==> src/rtl/hex_display_scan.sv <==
// Four-digit hex scanner for a common-anode seven-segment display.
// Latches the value once per frame and flashes the rightmost decimal point after a terminal-count strobe.
module hex_display_scan #(
    parameter int unsigned REFRESH_DIV  = 100000,
    parameter int unsigned FLASH_FRAMES = 64
) (
    input  logic        clk,
    input  logic        rst,
    input  logic [15:0] val,
    input  logic        term,
    input  logic        lzb,
    output logic [3:0]  an,
    output logic [6:0]  seg,
    output logic        dp
);

    localparam int unsigned PW = (REFRESH_DIV > 1) ? $clog2(REFRESH_DIV) : 1;

    logic [PW-1:0] prescaler;
    logic [1:0]    idx;
    logic [15:0]   disp_latch;
    logic [7:0]    flash_cnt;

    logic          tick;
    logic          frame_end;
    logic [1:0]    idx_nxt;
    logic [15:0]   latch_nxt;
    logic [7:0]    flash_nxt;
    logic [3:0]    nib;
    logic          blank;
    logic [3:0]    an_nxt;
    logic [6:0]    seg_nxt;
    logic          dp_nxt;

    function automatic logic [6:0] hex7(input logic [3:0] n);
        case (n)
            4'h0:    hex7 = 7'b1000000;
            4'h1:    hex7 = 7'b1111001;
            4'h2:    hex7 = 7'b0100100;
            4'h3:    hex7 = 7'b0110000;
            4'h4:    hex7 = 7'b0011001;
            4'h5:    hex7 = 7'b0010010;
            4'h6:    hex7 = 7'b0000010;
            4'h7:    hex7 = 7'b1111000;
            4'h8:    hex7 = 7'b0000000;
            4'h9:    hex7 = 7'b0010000;
            4'hA:    hex7 = 7'b0001000;
            4'hB:    hex7 = 7'b0000011;
            4'hC:    hex7 = 7'b1000110;
            4'hD:    hex7 = 7'b0100001;
            4'hE:    hex7 = 7'b0000110;
            default: hex7 = 7'b0001110;
        endcase
    endfunction

    // Next-state and next-output computation; outputs reflect the slot entered on this tick.
    always_comb begin
        tick      = (prescaler == PW'(REFRESH_DIV - 1));
        frame_end = tick && (idx == 2'd3);
        idx_nxt   = tick ? idx + 2'd1 : idx;
        latch_nxt = frame_end ? val : disp_latch;

        flash_nxt = flash_cnt;
        if (term)
            flash_nxt = 8'(FLASH_FRAMES);
        else if (frame_end && (flash_cnt != 8'd0))
            flash_nxt = flash_cnt - 8'd1;

        nib   = latch_nxt[3:0];
        blank = 1'b0;
        case (idx_nxt)
            2'd0: begin
                nib   = latch_nxt[3:0];
                blank = 1'b0;
            end
            2'd1: begin
                nib   = latch_nxt[7:4];
                blank = lzb && (latch_nxt[15:4] == 12'd0);
            end
            2'd2: begin
                nib   = latch_nxt[11:8];
                blank = lzb && (latch_nxt[15:8] == 8'd0);
            end
            default: begin
                nib   = latch_nxt[15:12];
                blank = lzb && (latch_nxt[15:12] == 4'd0);
            end
        endcase

        an_nxt  = blank ? 4'b1111 : ~(4'b0001 << idx_nxt);
        seg_nxt = blank ? 7'b1111111 : hex7(nib);
        dp_nxt  = !((idx_nxt == 2'd0) && (flash_cnt != 8'd0));
    end

    always_ff @(posedge clk or posedge rst) begin
        if (rst) begin
            prescaler  <= '0;
            idx        <= 2'd0;
            disp_latch <= 16'd0;
            flash_cnt  <= 8'd0;
            an         <= 4'b1111;
            seg        <= 7'b1111111;
            dp         <= 1'b1;
        end else begin
            prescaler  <= tick ? '0 : prescaler + PW'(1);
            idx        <= idx_nxt;
            disp_latch <= latch_nxt;
            flash_cnt  <= flash_nxt;
            if (tick) begin
                an  <= an_nxt;
                seg <= seg_nxt;
                dp  <= dp_nxt;
            end
        end
    end

endmodule
==> config.mk <==
export PLATFORM = asap7
export DESIGN_NAME = hex_display_scan
export DESIGN_NICKNAME = d
export VERILOG_FILES = /design/src/rtl/hex_display_scan.sv
export SDC_FILE = /design/constraint.sdc
export NUM_CORES = 1
export LEC_CHECK = 0
export ABC_AREA = 1
export ABC_CLOCK_PERIOD_IN_PS = 580
export BUFFER_PORTS_ARGS = -buffer_cell BUFx2_ASAP7_75t_R
export CAP_MARGIN = 20
export CORE_ASPECT_RATIO = 2
export CORE_MARGIN = 0.5
export CORE_UTILIZATION = 45
export CORNER = TC
export CTS_BUF_LIST = BUFx16f_ASAP7_75t_R
export DETAILED_ROUTE_END_ITERATION = 10
export MAX_ROUTING_LAYER = M5
export REMOVE_ABC_BUFFERS = 1
export SLEW_MARGIN = 10
export SYNTH_ARGS = -nofsm -noshare
export SYNTH_HDL_FRONTEND = slang
export SYNTH_SLANG_ARGS = --single-unit
==> constraint.sdc <==
# times in ps, capacitances in fF
create_clock -name clk -period 580 [get_ports clk]
set_clock_uncertainty 20 [all_clocks]
set_input_delay 116 -clock clk [delete_from_list [all_inputs] [get_ports clk]]
set_output_delay 116 -clock clk [all_outputs]
set_load 1 [all_outputs]
==> run_results.csv, run 1 <==
group,metric,value,unit
critical_path,worstPathMaxFanout,16,
pwr,clockPowerShare,57.5,%
pwr,p_seq_share,37.6,%
synth,synth_largest_area_cell,"DFFASRHQNx1",
finish,drive_gt1_share,19.7,%
clock_tree,h-tree-depth,2,
pwr,p_per_area,2860,mW/mm^2
route,dr.pass1.iters,4,
critical_path,rr_worst_depth,15,
clock_tree,clk_pin_slew,15,ps
critical_path,critical_path_class,"flip-flop to flip-flop",
synth,synth.distinct_cells,26,
timing,rsz0062_at_grt,"no",
placed_design,portBuffers,31,
clock_tree,clkLatencyLatePin,43,ps
finish,area_delta_synth_final,17.5,%
min_path,min_to,"an[1]$_DFFE_PP1P_",
global_route,grt-ovfl-total,0,
min_path,worstHoldStart,"an[1]$_DFFE_PP1P_",
pwr,internal_power,136,uW
pwr,leakage,52.3,nW
timing,whs,38.0,ps
clock_tree,cts_resized,0,
critical_path,critPathLaunchType,"flip-flop",
floorplan,dieHeight,16.7,microns
synth,netlist_top_cells_area,"DFFASRHQNx1 37%, OAI21x1 10%, NOR2x1 9.7%, NAND2x1 8.0%, INVx1 6.0%",
critical_path,cp_slowest_cell,"DFFASRHQNx1",
pwr,comb_power_share,4.9,%
clock_tree,cts_tree,"built",
pwr,power,187,uW
timing,relSlewSlack,47.7,%
synth,ys_ff_latch,55,
status,outcome,"finished clean",
floorplan,rows,58,
route,route.detailed.drc,0,
floorplan,fp.dieArea,148,sq um
critical_path,worstReg2RegStart,"prescaler[11]$_DFF_PP0_",
placed_design,gp_congestion,0.582,
pwr,p_sw,51.8,uW
route,vias,3508,
critical_path,worstPathArrival,494,ps
timing,post-route-period-util,84.7,%
synth,synth-warning-count,1,
clock_tree,cts_buffers,5,
floorplan,boundaryPins,32,
timing,fin_crit,491,ps
floorplan,start_util,45.7,%
pwr,sw_frac_of_total,27.6,%
placed_design,dp_hpwl,747,microns
critical_path,crit_top_cell,"AOI21x1",
synth,yosysSeqAreaShare,37.4,%
route,post_drt_via_cell_ratio,5.53,
global_route,grt_pass1_wl,1580,microns
synth,syn_area,55.7,sq um
timing,max_clock_freq,2040,MHz
timing,fin_tns_setup,0,ps
run,cap_violations,0,
floorplan,die_w,8.87,microns
clock_tree,cts_buffer_depth,2,
timing,timing.final.hold_violations,0,
min_path,worstHoldPathType,"flip-flop to flip-flop",
route,drt_iter0_drc,10,
clock_tree,cts.sinks,55,
global_route,grt_max_degree,34,
route,wirelength,933,microns
clock_tree,cts_setup_buffers,0,
synth,netlist.area_leader.share,37.4,%
critical_path,critPathRequiredTime,583,ps
critical_path,r2r_setup_slack,89,ps
critical_path,path_cells,"INVx1 > NOR2x1 > NAND3x1 > NOR2x1 > NAND2x2 > BUFx3 > OAI21x1 > OAI21x1 > AO21x1 > AOI21x1 > INVx5 > AOI21x1 > INVx2 > NAND2x1 > AOI21x1",
route,routedWlPerCell,1.47,microns
route,ant_nets,0,
global_route,grt_pass1_vias,3342,
finish,finalNetCount,537,
global_route,gr-usage-all-layers,10.8,%
pwr,ir_drop,2.07,mV
clock_tree,clockRootBuffer,"BUFx16f",
critical_path,r2r_end,"seg[2]$_DFFE_PP1P_",
critical_path,critPathCaptureType,"flip-flop",
timing,setup_viol,0,
min_path,holdPathStages,1,
finish,n_antenna_cell,0,
timing,slew_viol_final,0,
clock_tree,hold_buffers,0,
synth,syn-instance-count,427,
synth,synth_area_per_cell,0.130,sq um
floorplan,core_area,122,sq um
timing,worst_slew_pin_slew,167,ps
critical_path,max_stage_delay,83,ps
-- worst max-delay path by stage --
stage | start | end | cells after the start
after CTS | prescaler[11]$_DFF_PP0_ | seg[2]$_DFFE_PP1P_ | 15
after global placement | prescaler[11]$_DFF_PP0_ | seg[2]$_DFFE_PP1P_ | 15
final | prescaler[11]$_DFF_PP0_ | seg[2]$_DFFE_PP1P_ | 15
after floorplan | idx[1]$_DFF_PP0_ | seg[4]$_DFFE_PP1P_ | 12
after detailed placement | prescaler[11]$_DFF_PP0_ | seg[2]$_DFFE_PP1P_ | 15
after global routing | prescaler[11]$_DFF_PP0_ | seg[0]$_DFFE_PP1P_ | 15
-- Yosys cell counts (all sizes together) --
master	instances
INV	84
NOR2	68
NAND2	63
DFFASRHQN	55
OAI21	48
AOI21	26
AND3	17
NAND3	12
XOR2	11
OA21	9
BUF	8
AO21	7
AND2	6
OR3	5
NOR3	3
OAI22	3
OA211	1
TIEHI	1
-- final cells by class --
type                            count  area, sq um
Inverter                           84         3.89
Sequential cell                    55         20.8
Clock inverter                      3        0.292
Multi-Input combinational cell    279         30.2
Tap cell                          116         3.38
Fill cell                         718         56.3
Timing Repair Buffer               37         2.78
Tie cell                           55         2.41
Clock buffer                        5         1.60
-- flip-flops by register name (all words and copies together), names as in the netlist --
name        flops
dp              1
flash_cnt       8
disp_latch     16
idx             2
an              4
seg             7
prescaler      17
-- metal layers --
metal  share of wire (%)  wire length [microns]  vias to the layer above  global-route usage [%]
M1                     -                      -                     1445                       -
M2                    40                    375                     1953                    19.8
M3                    54                    504                       92                    17.5
M4                   3.6                     34                       18                    1.29
M5                   1.9                     18                        0                    1.99
M6                     0                      0                        0                       -
M7                     0                      0                        -                       -
-- cell usage in the layout, fill, tap and decap left out --
| cell type | netlist | routed |
|---|---|---|
| INVx6 | 0 | 1 |
| INVx2 | 6 | 7 |
| BUFx16f | 0 | 5 |
| NAND2x2 | 12 | 12 |
| AND3x1 | 17 | 17 |
| BUFx2 | 4 | 31 |
| NAND3x2 | 2 | 2 |
| INVx3 | 0 | 1 |
| OR3x1 | 5 | 5 |
| AOI21x1 | 26 | 26 |
| OA211x2 | 1 | 1 |
| NAND2x1 | 51 | 51 |
| BUFx3 | 3 | 6 |
| OAI21x1 | 48 | 48 |
| AO21x1 | 7 | 7 |
| AND2x2 | 6 | 6 |
| NOR2x2 | 6 | 6 |
| TIEHIx1 | 1 | 55 |
| OAI22x1 | 3 | 3 |
| INVx1 | 76 | 75 |
| DFFASRHQNx1 | 55 | 55 |
| NOR3x1 | 2 | 2 |
| XOR2x2 | 11 | 11 |
| NOR2x1 | 62 | 62 |
| NOR3x2 | 1 | 1 |
| INVx5 | 2 | 3 |
| OA21x2 | 9 | 9 |
| NAND3x1 | 10 | 10 |
-- power by group through the flow --
stage	Combinational [mW]	Clock [mW]	Sequential (mW)
after floorplan	0.00558	0	0.0720
after global placement	0.00934	0	0.0720
after detailed placement	0.00932	0	0.0720
after CTS	0.00933	0.110	0.0704
after global routing	0.0101	0.113	0.0703
final	0.00927	0.108	0.0704
-- logic make-up (layout without fill, tap and decap cells) --
| logic type | after synthesis | after routing | synth area share (%) |
|---|---|---|---|
| buf+inv | 92 | 129 | 8.22 |
| flops | 55 | 55 | 37.4 |
| xor+xnor | 11 | 11 | 3.17 |
| simple gates | 174 | 174 | 31.9 |
| compound gates | 94 | 94 | 19.2 |
| other cells | 1 | 55 | 0.0785 |
-- critical path, delay by kind of cell, from the launching register on --
| kind | cells | cell delay [ps] |
|---|---|---|
| compound gates | 6 | 124 |
| buf+inv | 4 | 107 |
| flops | 1 | 83 |
| simple gates | 5 | 130 |
-- per-stage QoR --
step	utilization (%)	worst slack, ps	instance area [sq um]	cells
floorplan	-	36.5	57.4	473
CTS	53.7	92.0	65.4	634
global placement	52.2	93.4	63.6	626
global route	53.7	70.0	65.4	634
finish	53.7	88.7	65.4	634
detailed placement	52.2	92.2	63.6	626
No activity file was read; power rests on OpenSTA's default activity.
==> run 2, diff against run 1 <==
--- a/config.mk
+++ b/config.mk
@@ -6,7 +6,7 @@
 export NUM_CORES = 1
 export LEC_CHECK = 0
 export ABC_AREA = 1
-export ABC_CLOCK_PERIOD_IN_PS = 580
+export ABC_CLOCK_PERIOD_IN_PS = 395
 export BUFFER_PORTS_ARGS = -buffer_cell BUFx2_ASAP7_75t_R
 export CAP_MARGIN = 20
 export CORE_ASPECT_RATIO = 2
@@ -16,6 +16,7 @@
 export CTS_BUF_LIST = BUFx16f_ASAP7_75t_R
 export DETAILED_ROUTE_END_ITERATION = 10
 export MAX_ROUTING_LAYER = M5
+export PLACE_DENSITY = 0.67
 export REMOVE_ABC_BUFFERS = 1
 export SLEW_MARGIN = 10
 export SYNTH_ARGS = -nofsm -noshare
==> constraint.sdc (replaced) <==
# times in ps, capacitances in fF
create_clock -name clk -period 395 [get_ports clk]
set_clock_uncertainty 20 [all_clocks]
set_input_delay 79 -clock clk [delete_from_list [all_inputs] [get_ports clk]]
set_output_delay 79 -clock clk [all_outputs]
set_load 1 [all_outputs]
==> run 2 against run 1 <==
  * The run now ends with negative setup slack unresolved
  * Non-clock buffer count grew 111
  * Core utilization is 9.5 points higher
  * Setup slack worse by 110 ps
  * Critical endpoint unchanged
  * Largest power group unchanged
  * Highest routed layer unchanged
==> run_results.csv, run 2 (synthesized netlist as in run 1, its figures left out) <==
group,metric,value,unit
status,outcome,"finished with violations",
status,violations,"negative setup slack",
global_route,grt_max_degree,22,
placed_design,gp_congestion,0.583,
placed_design,place_ws,-32.9,ps
route,routedWlPerCell,1.40,microns
route,post_drt_via_cell_ratio,5.34,
clock_tree,clk_pin_slew,12,ps
pwr,leakage,80.1,nW
floorplan,start_util,45.7,%
pwr,power,267,uW
global_route,grt-ovfl-total,0,
finish,reg_top3,"prescaler x17, disp_latch x16, flash_cnt x8",
critical_path,r2r_setup_slack,-24,ps
floorplan,dieHeight,16.7,microns
critical_path,critPathCaptureType,"flip-flop",
finish,n_fill_cell,653,
route,route.detailed.drc,0,
timing,fin_crit,419,ps
critical_path,critical_path_class,"flip-flop to flip-flop",
floorplan,fp.dieArea,148,sq um
finish,largest_register_ffs,17,
critical_path,cp_num_buf_inv,4,
finish,n_antenna_cell,0,
run,cap_violations,0,
finish,final_cell_mix,"97 x BUFx3, 70 x INVx1, 59 x NOR2x1",
finish,area_delta_synth_final,38.3,%
global_route,gr-usage-all-layers,12.1,%
critical_path,crit_top_cell,"NAND2x1",
timing,max_clock_freq,2390,MHz
finish,drive_gt1_share,35.7,%
finish,finalNetCount,648,
clock_tree,cts.sinks,55,
placed_design,dp_cells,710,
critical_path,cp_slowest_cell,"DFFASRHQNx1",
clock_tree,cts_buffers,5,
floorplan,rows,58,
finish,final_cell_count_no_fill,743,
timing,setup_viol,10,
route,dr.pass1.iters,3,
timing,rsz0062_at_grt,"yes",
critical_path,worstPathArrival,422,ps
global_route,grt_pass1_wl,1760,microns
placed_design,portBuffers,31,
finish,final_common_cell,"BUFx3",
clock_tree,hold_buffers,0,
critical_path,max_stage_delay,66,ps
pwr,p_per_area,3470,mW/mm^2
critical_path,critPathRequiredTime,398,ps
clock_tree,cts_buffer_depth,2,
route,drt_iter0_drc,42,
route,vias,3967,
timing,worst_slew_pin_slew,108,ps
timing,relSlewSlack,66.2,%
min_path,worstHoldPathType,"input pin to flip-flop",
floorplan,boundaryPins,32,
timing,slew_viol_final,0,
timing,layout_setup_ws,-23.9,ps
clock_tree,cts_tree,"built",
route,wirelength,1040,microns
route,ant_nets,0,
pwr,ir_drop,3.13,mV
critical_path,critPathLaunchType,"flip-flop",
critical_path,path_cells,"NOR2x2 > NAND3x2 > BUFx6f > INVx5 > NAND3x2 > BUFx3 > XOR2x2 > NOR2x1 > NAND2x1 > NAND2x1 > NOR2x2 > NAND2x2 > AOI21x1 > INVx2 > NAND2x1 > AOI21x1",
critical_path,cp_top_family,"simple AND/OR/NAND/NOR gates",
finish,top_register,"prescaler",
clock_tree,clockRootBuffer,"BUFx16f",
placed_design,dp_hpwl,838,microns
global_route,grt_pass1_vias,3900,
clock_tree,clkLatencyLatePin,42,ps
timing,post-route-period-util,106,%
clock_tree,h-tree-depth,2,
timing,timing.final.hold_violations,0,
floorplan,core_area,122,sq um
floorplan,die_w,8.87,microns
critical_path,worstPathMaxFanout,7,
## run 2: cell count changes in the layout (fill, tap and decap cells not counted), sizes merged
cell | before | now
BUF | 42 | 153
INV | 87 | 85
## run 2: layer usage
layer	global-route usage [%]	wire, microns	share of wire (%)	vias up
M4	1.29	58	5.6	16
M1	-	-	-	1662
M3	19.7	564	54	127
M2	22.0	401	38	2162
M7	-	0	0	-
M5	2.24	18	1.7	0
M6	-	0	0	0
## run 2: final cells by class
class / count / area [sq um] / area share (%)
tap: 116 / 3.38 / 4.39
multi-input combinational: 279 / 31.0 / 40.2
tie: 55 / 2.41 / 3.12
clock inverter: 1 / 0.0875 / 0.114
timing repair buffer: 148 / 13.8 / 17.9
clock buffer: 5 / 1.60 / 2.08
inverter: 84 / 3.97 / 5.15
sequential: 55 / 20.8 / 27.1
## run 2: power breakdown
part           internal (mW)  leakage [nW]          switching, mW
clock network         0.0889          2.66                 0.0601
registers              0.103          8.74  0.0000000000000000129
logic                0.00415          68.7                 0.0104
## run 2: path summary, 6_finish.rpt
| path | start | endpoint | cells past startpoint |
|---|---|---|---|
| min in group asynchronous | rst | flash_cnt[2]$_DFFE_PP0P_ | 2 |
| max reg2reg | prescaler[1]$_DFF_PP0_ | seg[2]$_DFFE_PP1P_ | 16 |
| max in group asynchronous | rst | prescaler[12]$_DFF_PP0_ | 4 |
| max | prescaler[1]$_DFF_PP0_ | seg[2]$_DFFE_PP1P_ | 16 |
| min | term | flash_cnt[0]$_DFFE_PP0P_ | 2 |
| min reg2reg | an[2]$_DFFE_PP1P_ | an[2]$_DFFE_PP1P_ | 1 |
## run 2: what timing repair did
action / CTS / global route
setup endpoints to repair: 10 / 13
resized for setup: 8 / 12
hold endpoints to repair: 0 / 0
pin swaps: 22 / 30
setup buffers: 17 / 12
## run 2: metrics by stage
step	utilization [%]	TNS [ps]	cell area (sq um)	hold WS [ps]
CTS	61.9	-147	75.3	32.6
global route	63.3	-364	77.0	33.2
detailed placement	58.8	-222	71.5	38.4
finish	63.3	-169	77.0	33.5
floorplan	-	-1658	57.4	34.9
global placement	58.8	-219	71.5	38.3
==> run 3, diff against run 2 <==
==> constraint.sdc (replaced) <==
# times in ps, capacitances in fF
create_clock -name clk -period 395 [get_ports clk]
set_clock_uncertainty 20 [all_clocks]
set_input_delay 39.5 -clock clk [delete_from_list [all_inputs] [get_ports clk]]
set_output_delay 39.5 -clock clk [all_outputs]
set_load 1 [all_outputs]
==> run 3 against run 2 <==
  * The flow still finishes with violations (negative setup slack)
  * Non-clock buffer count decreased by 1
  * Final cell count increased by 0.13%
  * Maximum frequency decreased by 1.2%
  * Critical endpoint unchanged
==> run_results.csv, run 3 (synthesized netlist as in run 1, its figures left out) <==
group,metric,value,unit
finish,reg_top3,"prescaler x17, disp_latch x16, flash_cnt x8",
floorplan,rows,58,
floorplan,start_util,45.7,%
pwr,ir_drop,2.12,mV
finish,top_register,"prescaler",
finish,area_delta_synth_final,37.1,%
clock_tree,cts_tree,"built",
run,cap_violations,0,
finish,finalInstanceArea,76.4,sq um
critical_path,critical_path_class,"flip-flop to flip-flop",
finish,n_antenna_cell,0,
route,ant_nets,0,
timing,slew_viol_final,0,
pwr,p_per_area,3620,mW/mm^2
clock_tree,cts.sinks,55,
global_route,grt-ovfl-total,0,
finish,final_common_cell,"BUFx3",
floorplan,die_w,8.87,microns
critical_path,critPathCaptureType,"flip-flop",
global_route,grt_max_degree,33,
placed_design,dp_cells,712,
timing,rsz0062_at_grt,"yes",
finish,finalNetCount,647,
timing,post-route-period-util,107,%
pwr,comb_power_share,5.2,%
critical_path,worstPathMaxFanout,7,
clock_tree,cts_buffers,5,
pwr,p_seq_share,37.4,%
placed_design,gp_congestion,0.548,
route,vias,4104,
timing,setup_viol,9,
clock_tree,clockRootBuffer,"BUFx16f",
route,drt_iter0_drc,34,
timing,relSlewSlack,45.1,%
finish,final_cell_mix,"103 x BUFx3, 70 x INVx1, 61 x NOR2x1",
floorplan,core_area,122,sq um
timing,fin_crit,424,ps
route,routedWlPerCell,1.38,microns
timing,worst_slew_pin_slew,176,ps
critical_path,critPathRequiredTime,398,ps
pwr,leakage,77.9,nW
pwr,internal_power,199,uW
timing,timing.final.hold_violations,0,
floorplan,dieHeight,16.7,microns
clock_tree,cts_buffer_depth,2,
placed_design,place_area,71.6,sq um
clock_tree,h-tree-depth,2,
finish,largest_register_ffs,17,
clock_tree,clkLatencyLatePin,42,ps
global_route,gr-usage-all-layers,11.7,%
placed_design,portBuffers,31,
status,violations,"negative setup slack",
placed_design,place_ws,-27.8,ps
pwr,sw_frac_of_total,27.9,%
finish,final_cell_count_no_fill,744,
pwr,p_sw,77.1,uW
route,wirelength,1030,microns
timing,max_clock_freq,2360,MHz
global_route,grt_pass1_wl,1720,microns
global_route,grt_pass1_vias,3869,
floorplan,boundaryPins,32,
finish,drive_gt1_share,35.2,%
clock_tree,clk_pin_slew,13,ps
placed_design,dp_hpwl,821,microns
status,outcome,"finished with violations",
route,dr.pass1.iters,3,
critical_path,worstPathArrival,427,ps
floorplan,fp.dieArea,148,sq um
pwr,clockPowerShare,57.3,%
critical_path,critPathLaunchType,"flip-flop",
route,post_drt_via_cell_ratio,5.52,
route,route.detailed.drc,0,
min_path,worstHoldPathType,"input pin to flip-flop",
timing,layout_setup_ws,-29.0,ps
## run 3: cell count changes in the layout (fill, tap and decap cells not counted), sizes merged
cell	previous run	this run
BUF	153	152
CKINVDC	0	1
INV	85	86
## run 3: final timing paths
check,start,endpoint,slack [ps],cells after the start
min,val[1],disp_latch[1]$_DFF_PP0_,5,3
min reg2reg,an[1]$_DFFE_PP1P_,an[1]$_DFFE_PP1P_,38,1
max in group asynchronous,rst,idx[1]$_DFF_PP0_,254,3
min in group asynchronous,rst,flash_cnt[5]$_DFFE_PP0P_,10,2
max reg2reg,prescaler[15]$_DFF_PP0_,seg[2]$_DFFE_PP1P_,-29,16
max,prescaler[15]$_DFF_PP0_,seg[2]$_DFFE_PP1P_,-29,16
## run 3: repair_timing
item,4_1_cts,5_1_grt
resized for setup,4,10
pin swaps,14,31
hold endpoints to repair,2,0
setup endpoints to repair,10,14
cloned,0,0
setup buffers,9,16
hold buffers,1,0
## run 3: per-layer routing
| layer | vias up | track usage (%) | wire (microns) |
|---|---|---|---|
| M1 | 1664 | - | - |
| M2 | 2282 | 21.6 | 406 |
| M3 | 139 | 18.5 | 534 |
| M4 | 19 | 1.63 | 67 |
| M5 | 0 | 2.43 | 20 |
| M6 | 0 | - | 0 |
| M7 | - | - | 0 |
## run 3: through the flow
stage          TNS (ps)  total power [mW]  hold WS, ps  utilization, %
6_report           -189             0.276         4.67            62.7
5_1_grt            -341             0.284         3.95            62.7
4_1_cts            -198             0.278         3.09            61.3
3_5_place_dp       -216             0.120         38.1            58.8
3_3_place_gp       -210             0.120         37.4            58.8
2_1_floorplan     -1658             0.114         14.1               -
## run 3: cell type report
type,instances,area [sq um]
fillers,679,45.4
clock inverters,3,0.481
tie cells,55,2.41
repair buffers,147,13.1
inverters,84,3.97
well taps,116,3.38
clock buffers,5,1.60
multi-input cells,279,30.6
flip-flops and latches,55,20.8
## run 3: power groups by stage
stage	Clock, mW	Sequential [mW]	Combinational, mW
floorplan	0	0.106	0.00817
global placement	0	0.106	0.0141
detailed placement	0	0.106	0.0141
CTS	0.160	0.103	0.0144
global route	0.165	0.103	0.0155
finish	0.158	0.103	0.0144
## run 3: worst max-delay path: stages, from the launching register on
cell and delay (ps):
DFFASRHQNx1 64, INVx2 12, BUFx3 21, NAND3x1 18, NOR2x1 23, NAND3x2 27, BUFx3 24, XOR2x2 31
NOR2x1 18, NAND2x1 12, NAND2x1 19, NOR2x2 29, NAND2x2 31, AOI21x1 19, INVx2 11, NAND2x1 10
AOI21x1 12
